File: src/rtl/score_uart_tx.sv
// Game-state telemetry: sends "S<5 hex>L<d>C<d>\r\n" over 8N1 UART whenever the
// watched state changes or a send is requested. Latency: tx falls one edge after a trigger.
module score_uart_tx #(
  parameter int CLK_DIV = 104
) (
  input  logic        clk,
  input  logic        rst,
  input  logic [19:0] score,
  input  logic [1:0]  lives,
  input  logic [1:0]  scene,
  input  logic        send_req,
  output logic        tx,
  output logic        busy
);

  localparam logic [15:0] BAUD_MAX = 16'(CLK_DIV - 1);

  typedef enum logic [1:0] {IDLE, START, DATA, STOP} state_t;

  state_t      state;
  logic [15:0] baud_cnt;
  logic [2:0]  bit_cnt;
  logic [3:0]  byte_idx;
  logic [7:0]  shreg;
  logic [23:0] snap;
  logic [23:0] last_sent;
  logic        pending;

  logic [23:0] live;
  logic        trigger;

  assign live    = {score, lives, scene};
  assign trigger = pending | send_req | (live != last_sent);

  function automatic logic [7:0] hex_ascii(input logic [3:0] n);
    return (n < 4'd10) ? (8'h30 + {4'h0, n}) : (8'h37 + {4'h0, n});
  endfunction

  // Byte idx of the status line, formatted from a {score, lives, scene} snapshot.
  function automatic logic [7:0] line_byte(input logic [3:0] idx, input logic [23:0] s);
    case (idx)
      4'd0:    return 8'h53;
      4'd1:    return hex_ascii(s[23:20]);
      4'd2:    return hex_ascii(s[19:16]);
      4'd3:    return hex_ascii(s[15:12]);
      4'd4:    return hex_ascii(s[11:8]);
      4'd5:    return hex_ascii(s[7:4]);
      4'd6:    return 8'h4C;
      4'd7:    return 8'h30 + {6'h00, s[3:2]};
      4'd8:    return 8'h43;
      4'd9:    return 8'h30 + {6'h00, s[1:0]};
      4'd10:   return 8'h0D;
      default: return 8'h0A;
    endcase
  endfunction

  always_ff @(posedge clk or posedge rst) begin
    if (rst) begin
      state     <= IDLE;
      baud_cnt  <= '0;
      bit_cnt   <= '0;
      byte_idx  <= '0;
      shreg     <= '0;
      snap      <= '0;
      last_sent <= '0;
      pending   <= 1'b0;
      tx        <= 1'b1;
      busy      <= 1'b0;
    end else begin
      // Any number of requests during a line collapse into a single follow-up line.
      if (send_req && busy) pending <= 1'b1;
      case (state)
        IDLE: begin
          if (trigger) begin
            snap      <= live;
            last_sent <= live;
            byte_idx  <= '0;
            shreg     <= line_byte(4'd0, live);
            pending   <= 1'b0;
            busy      <= 1'b1;
            tx        <= 1'b0;
            baud_cnt  <= BAUD_MAX;
            state     <= START;
          end
        end
        START: begin
          if (baud_cnt == 16'd0) begin
            baud_cnt <= BAUD_MAX;
            tx       <= shreg[0];
            shreg    <= {1'b0, shreg[7:1]};
            bit_cnt  <= '0;
            state    <= DATA;
          end else begin
            baud_cnt <= baud_cnt - 16'd1;
          end
        end
        DATA: begin
          if (baud_cnt == 16'd0) begin
            baud_cnt <= BAUD_MAX;
            if (bit_cnt == 3'd7) begin
              tx    <= 1'b1;
              state <= STOP;
            end else begin
              tx      <= shreg[0];
              shreg   <= {1'b0, shreg[7:1]};
              bit_cnt <= bit_cnt + 3'd1;
            end
          end else begin
            baud_cnt <= baud_cnt - 16'd1;
          end
        end
        STOP: begin
          if (baud_cnt == 16'd0) begin
            if (byte_idx < 4'd11) begin
              byte_idx <= byte_idx + 4'd1;
              shreg    <= line_byte(byte_idx + 4'd1, snap);
              tx       <= 1'b0;
              baud_cnt <= BAUD_MAX;
              state    <= START;
            end else begin
              busy  <= 1'b0;
              state <= IDLE;
            end
          end else begin
            baud_cnt <= baud_cnt - 16'd1;
          end
        end
        default: state <= IDLE;
      endcase
    end
  end

endmodule

File: config.mk
export PLATFORM = asap7
export DESIGN_NAME = score_uart_tx
export DESIGN_NICKNAME = d
export VERILOG_FILES = /design/src/rtl/score_uart_tx.sv
export SDC_FILE = /design/constraint.sdc
export NUM_CORES = 1
export LEC_CHECK = 0
export BUFFER_PORTS_ARGS = -buffer_cell BUFx4_ASAP7_75t_R
export CELL_PAD_IN_SITES_DETAIL_PLACEMENT = 0
export CELL_PAD_IN_SITES_GLOBAL_PLACEMENT = 2
export CORE_UTILIZATION = 39
export CORNER = TC
export CTS_BUF_LIST = BUFx2_ASAP7_75t_R
export DETAILED_ROUTE_END_ITERATION = 10
export GPL_ROUTABILITY_DRIVEN = 0
export PLACE_DENSITY_LB_ADDON = 0.1
export SYNTH_ARGS = -nofsm -noshare
export SYNTH_HDL_FRONTEND = slang
export SYNTH_SLANG_ARGS = --single-unit
File: constraint.sdc
# times in ps, capacitances in fF
create_clock -name clk -period 340 [get_ports clk]
set_input_delay 17 -clock clk [delete_from_list [all_inputs] [get_ports clk]]
set_output_delay 17 -clock clk [all_outputs]
set_load 0.5 [all_outputs]
==> results of run 1 <==
==> cell families after synthesis <==
family / share of synthesized area
simple gates: 0.2385
flops: 0.3641
compound gates: 0.2590
xor+xnor: 0.08379
other cells: 0.0007121
buf+inv: 0.05388
==> power by group through the flow <==
stage	clock network [mW]	logic (mW)	registers [mW]
floorplan	0	0.0502	0.168
global placement	0	0.0793	0.164
detailed placement	0	0.0799	0.164
CTS	0.117	0.0898	0.159
global route	0.123	0.0948	0.160
finish	0.114	0.0901	0.159
==> layout by cell type (no fill, tap or decap), drive strengths merged, types with 2 or more instances in the layout <==
| cell type | count |
|---|---|
| NOR2 | 10 |
| NAND2 | 46 |
| XNOR2 | 25 |
| AOI22 | 8 |
| NOR3 | 2 |
| OR3 | 20 |
| AND5 | 7 |
| OA222 | 3 |
| AOI21 | 8 |
| OR5 | 5 |
| OAI21 | 11 |
| AND4 | 11 |
| XOR2 | 6 |
| DFFASRHQN | 59 |
| OR4 | 14 |
| AO32 | 4 |
| OA211 | 10 |
| BUF | 149 |
| AND3 | 21 |
| AND2 | 13 |
| INV | 45 |
| TIEHI | 59 |
| OR2 | 6 |
| OA22 | 2 |
| AOI221 | 2 |
| AO22 | 4 |
| AO21 | 36 |
| OA21 | 50 |
| AO221 | 3 |
==> state kept, by name, indices dropped and copies added (netlist names) <==
register / count
last_sent: 24
baud_cnt: 16
shreg: 7
byte_idx: 4
bit_cnt: 3
state: 2
busy: 1
pending: 1
tx: 1
==> how the worst max path moves through the flow <==
stage	from	endpoint	slack (ps)	cells past startpoint
6_report	last_sent[22]	shreg[2]	4	7
5_1_grt	last_sent[22]	shreg[2]	-4	7
4_1_cts	last_sent[1]	shreg[2]	0.4	7
3_5_place_dp	last_sent[2]	baud_cnt[8]	2	6
3_3_place_gp	last_sent[2]	baud_cnt[8]	3	6
2_1_floorplan	last_sent[4]	baud_cnt[12]	0.5	7
==> worst max-delay path, cell delays in order (launching register included) <==
cell	delay, ps
DFFASRHQNx1	72
XNOR2x1	27
OR4x1	43
OR3x1	32
OR5x2	72
BUFx6f	30
AND2x2	25
AOI21x1	12
==> area by class of cell <==
cell class | instances | area, µm² | share of cell area
clock inverters | 6 | 0.4082 | 0.005194
repair buffers | 140 | 12.36 | 0.1573
flip-flops and latches | 59 | 22.37 | 0.2845
clock buffers | 9 | 0.6561 | 0.008347
well taps | 92 | 2.683 | 0.03413
multi-input cells | 330 | 35.82 | 0.4558
inverters | 39 | 1.720 | 0.02189
tie cells | 59 | 2.581 | 0.03283
==> per-layer routing <==
metal  vias to the layer above  routed length (µm)
M5                           0                  27
M4                          26                  66
M2                        2866                 575
M6                           0                   0
M1                        1916                   -
M3                         185                 774
M7                           -                   0
==> what timing repair did <==
action	CTS	global route
hold buffers	51	1
endpoints found under the hold margin	48	1
pin swaps	1	2
resized for setup	2	4
setup endpoints to repair	11	11
setup buffers	0	1
==> reports/metrics.cfg, run 1 <==
[run_status]
status=finished clean

[power]
p_comb_frac=0.248
intPower_mw=0.2362
peakVddDrop_uv=1325
clock_power_share=0.313
pwr-share-seq=0.439
power_mw=0.3631
p_leak_nw=68.86
power_switching_mw=0.1268
p_sw_frac=0.3493
power_density_nw_per_um2=4619

[routing]
drt-total-wl_um=1443
drcViolationCount=0
antenna_left=0
first_pass_iters=5
via_count=4993
wire_per_inst_um=1.966
vias_per_cell=6.802
dr.first_iter.drc_count=146

[yosys]
synth.top_cell.area_share=0.3641
ys_seq_area_frac=0.3641
synth_area_um2=61.43
syn_area_per_cell_um2=0.1368
synth_seq_cells=59
yosys.cell_count.top_type=DFFASRHQNx1
synth.distinct_cells=38
yosys.area.top_type=DFFASRHQNx1
synth-main-ff-cell=DFFASRHQNx1
synth_common_cells=DFFASRHQNx1 (59), OA21x2 (50), NAND2x1 (45), INVx1 (39), AO21x1 (32)
synthArstFlopShare=1.000
synthCells=449
synthTopCellsByArea=DFFASRHQNx1 (36%), OA21x2 (8.3%), NAND2x1 (6.4%)
yosysWarnings=1

[global_routing]
globalRoutem4Util=0.01634
grt_max_degree=26
gr-usage-m2=0.1914
grt_pass1_wl_um=2314
grt_pass1_vias=4628
globalRouteTotalUtil=0.08679
use_m3=0.1877
grt-ovfl-total=0
top_usage_layer=M2

[layout]
nNetsFinal=665
instances_no_fill=734
nFillCells=831
antenna_cells=0
post-route-util=0.5073
final_layout_size_suffix_gt1_frac=0.4190
finalInstanceArea_um2=78.60
area_growth_syn_to_layout_pct=27.96

[sta]
fin_crit_sh=0.9869
skew_ps=6.834
setup_tns_ps=0
setup_viol_count_final=0
relSlewSlack=0.6185
hold_viol=0
rsz0062_at_grt=true
finalCriticalPeriod_ps=335.6
max_freq_mhz=2980
maxSlewViolCount=0
setup_slack_ps=4.448
tightest_slew_ps=122.1
holdWs_ps=11.04

[cts]
cts_made_buffers=9
cts.clk_slew.worst_paths_ps=35
clk_latency_ps=66
root_buffer=BUFx2
clock-sinks=59
htreeDepth=3
clockBufferDepth=2
cts_tree=done

[worst_setup_path]
r2r-end=shreg[2]
worstSetupPathType=register to register
cp_data_arrival_time_ps=382
crit_required_ps=386
reg2reg_from=last_sent[22]
cp_max_fo=6
startpoint_type=register
worst-r2r-cell-count=7
rrSetupSlack_ps=4
crit_path_end_kind=register

[place]
hpwl_um=1108
dp_cells=666
pre_cts_slack_ps=2.001
dpl_cell_area_um2=73.37
io_buffers=28

[floorplanning]
coreArea_um2=154.9
fp.dieW_um=14.55
die_area_um2=211.7
initial_core_util=0.3965
rows=46
fp.dieH_um=14.55
io_pins=29

[min_path]
worstHoldStart=scene[0]
whs_endpoint=last_sent[0]
hp-class=input port to register
hold-path-cell-count=4

[flow_run]
max_cap_viol_count=0

Power figures use the tool's default switching activity.
==> run 2, diff against run 1 <==
--- a/config.mk
+++ b/config.mk
@@ -5,7 +5,7 @@
 export SDC_FILE = /design/constraint.sdc
 export NUM_CORES = 1
 export LEC_CHECK = 0
-export BUFFER_PORTS_ARGS = -buffer_cell BUFx4_ASAP7_75t_R
+export BUFFER_PORTS_ARGS = -buffer_cell BUFx2_ASAP7_75t_R
 export CELL_PAD_IN_SITES_DETAIL_PLACEMENT = 0
 export CELL_PAD_IN_SITES_GLOBAL_PLACEMENT = 2
 export CORE_UTILIZATION = 39
==> run 2 against run 1 <==
  * Setup slack worse by 1.8 ps
  * Cell count grew 0.27%
  * Via count rose by 0.16%
  * Core utilization down 0.61 points
  * Clock skew is 0.38 ps lower
  * Flip-flop and latch count did not move
  * Sequential share of layout area rose by 0.35 points
  * Largest power group unchanged
==> reports/metrics.cfg, run 2 (same netlist as run 1, synthesis figures left out) <==
[cts]
clk_latency_ps=65  ; about the same
clock-sinks=59  ; unchanged
htreeDepth=3  ; unchanged
cts.clk_slew.worst_paths_ps=34  ; about the same
clockBufferDepth=2  ; unchanged
postCtsSetupBuffers=0  ; unchanged
root_buffer=BUFx2
cts_made_buffers=9  ; unchanged
cts_tree=done

[worst_setup_path]
cp_max_fo=6  ; unchanged
cp_data_arrival_time_ps=382  ; about the same
rrSetupSlack_ps=3  ; -2 ps
r2r-end=baud_cnt[15]
reg2reg_from=last_sent[2]
worst-r2r-cell-count=7  ; unchanged
startpoint_type=register
crit_path_end_kind=register
crit_required_ps=385  ; about the same
worstSetupPathType=register to register

[sta]
skew_ps=6.449  ; -0.3848 ps
rsz0062_at_grt=true
maxSlewViolCount=0  ; unchanged
hold_viol=0  ; unchanged
finalCriticalPeriod_ps=337.3  ; +1.770 ps
fin_crit_sh=0.9921  ; +0.005207
setup_viol_count_final=0  ; unchanged
holdWs_ps=3.291  ; -7.748 ps
max_freq_mhz=2965  ; -0.52%
relSlewSlack=0.6477  ; +0.02917
tightest_slew_ps=112.7  ; -9.335 ps

[power]
p_sw_frac=0.3536  ; +0.004273
power_switching_mw=0.1278  ; +0.79%
peakVddDrop_uv=1383  ; +4.4%
power_mw=0.3615  ; -0.43%
pwr-share-seq=0.440  ; about the same
p_leak_nw=66.27  ; -3.8%
intPower_mw=0.2336  ; -1.1%
power_density_nw_per_um2=4655  ; +0.79%
p_comb_frac=0.243  ; -0.005
clock_power_share=0.317  ; +0.004

[place]
io_buffers=28  ; unchanged
dpl_cell_area_um2=72.32  ; -1.4%
dp_cells=664  ; -0.30%
hpwl_um=1090  ; -1.6%

[routing]
first_pass_iters=4  ; -1
wire_per_inst_um=1.942  ; -1.2%
drcViolationCount=0  ; unchanged
drt-total-wl_um=1429  ; -0.97%
vias_per_cell=6.795  ; -0.11%
via_count=5001  ; +0.16%
antenna_left=0  ; unchanged
dr.first_iter.drc_count=134  ; -8.2%

[layout]
largest_register_ffs=24  ; unchanged
register_area_um2=22.37  ; unchanged
mostFrequentLayoutCells=BUFx2 (94), DFFASRHQNx1 (59), TIEHIx1 (59), BUFx3 (52), OA21x2 (50)
top_register=last_sent
nNetsFinal=667  ; +0.30%
largestRegisters=last_sent: 24 flops, baud_cnt: 16 flops, shreg: 7 flops
layout_commonest_cell=BUFx2
finalInstanceArea_um2=77.65  ; -1.2%
area_growth_syn_to_layout_pct=26.42
nFillCells=839  ; +0.96%
final_layout_size_suffix_gt1_frac=0.4208  ; +0.001804
antenna_cells=0  ; unchanged
instances_no_fill=736  ; +0.27%
post-route-util=0.5012  ; -0.006117
multi_input_comb_area_um2=35.76  ; -0.16%

[floorplanning]
fp.dieH_um=14.55  ; unchanged
initial_core_util=0.3965  ; unchanged
io_pins=29  ; unchanged
die_area_um2=211.7  ; unchanged
fp.dieW_um=14.55  ; unchanged
rows=46  ; unchanged
coreArea_um2=154.9  ; unchanged

[global_routing]
globalRouteTotalUtil=0.08708  ; +0.0002892
grt_pass1_wl_um=2354  ; +1.7%
grt_max_degree=30  ; +15%
grt-ovfl-total=0  ; unchanged
grt_pass1_vias=4770  ; +3.1%

[run_status]
status=finished clean

[min_path]
hp-class=input port to asynchronous set/reset pin

[flow_run]
max_cap_viol_count=0  ; unchanged

-- run 2: cell types whose count changed in the layout (fill, tap and decap cells not counted) --
cell	previous run	this run
BUFx2	61	94
BUFx4	28	0
AND2x4	1	0
INVx4	1	2
INVx3	2	0
INVx2	4	5
BUFx6f	8	5
AND2x2	12	13
-- run 2: per-stage QoR --
step                      worst slack [ps]  TNS, ps
after floorplan                     0.4821        0
after global placement               2.831        0
after detailed placement             1.277        0
after CTS                            1.756        0
after global routing                -3.895   -16.62
final                                2.677        0
-- run 2: routing by layer --
layer  global-route usage  routed length (µm)
M3                 0.1877                 762
M2                 0.1914                 564
M5                0.02291                  28
M6                      0                   0
M4                0.01840                  75
M7                      0                   0
-- run 2: power by group through the flow --
stage / Combinational (mW) / Clock, mW / Sequential, mW
finish: 0.0879 / 0.114 / 0.159
CTS: 0.0871 / 0.116 / 0.159
global placement: 0.0767 / 0 / 0.164
detailed placement: 0.0770 / 0 / 0.164
global route: 0.0926 / 0.124 / 0.160
floorplan: 0.0502 / 0 / 0.168
-- run 2: repair_timing --
action,4_1_cts,5_1_grt
resized for setup,2,1
pin swaps,1,2
hold buffers,52,5
endpoints found under the setup margin,10,9
hold endpoints to repair,46,5
-- run 2: critical path, cell delays in order, from the launching register on --
cell	delay (ps)
DFFASRHQNx1	72
XNOR2x1	26
OR4x1	45
OR3x1	32
OR5x2	72
BUFx3	31
AND2x2	25
AOI21x1	12
-- run 2: area by class of cell --
cell class                      instances  share of cell area
Multi-Input combinational cell        330              0.4606
Sequential cell                        59              0.2880
Timing Repair Buffer                  142              0.1478
Tap cell                               92             0.03455
Tie cell                               59             0.03323
Inverter                               39             0.02216
Clock buffer                            9            0.008449
Clock inverter                          6            0.005257
-- run 2: worst max-delay path by stage --
stage                        end    startpoint  slack [ps]
finish              baud_cnt[15]  last_sent[2]           3
global route        baud_cnt[15]  last_sent[2]          -4
CTS                     shreg[3]  last_sent[5]           2
detailed placement   baud_cnt[8]  last_sent[2]           1
global placement     baud_cnt[8]  last_sent[2]           3
floorplan           baud_cnt[12]  last_sent[4]         0.5
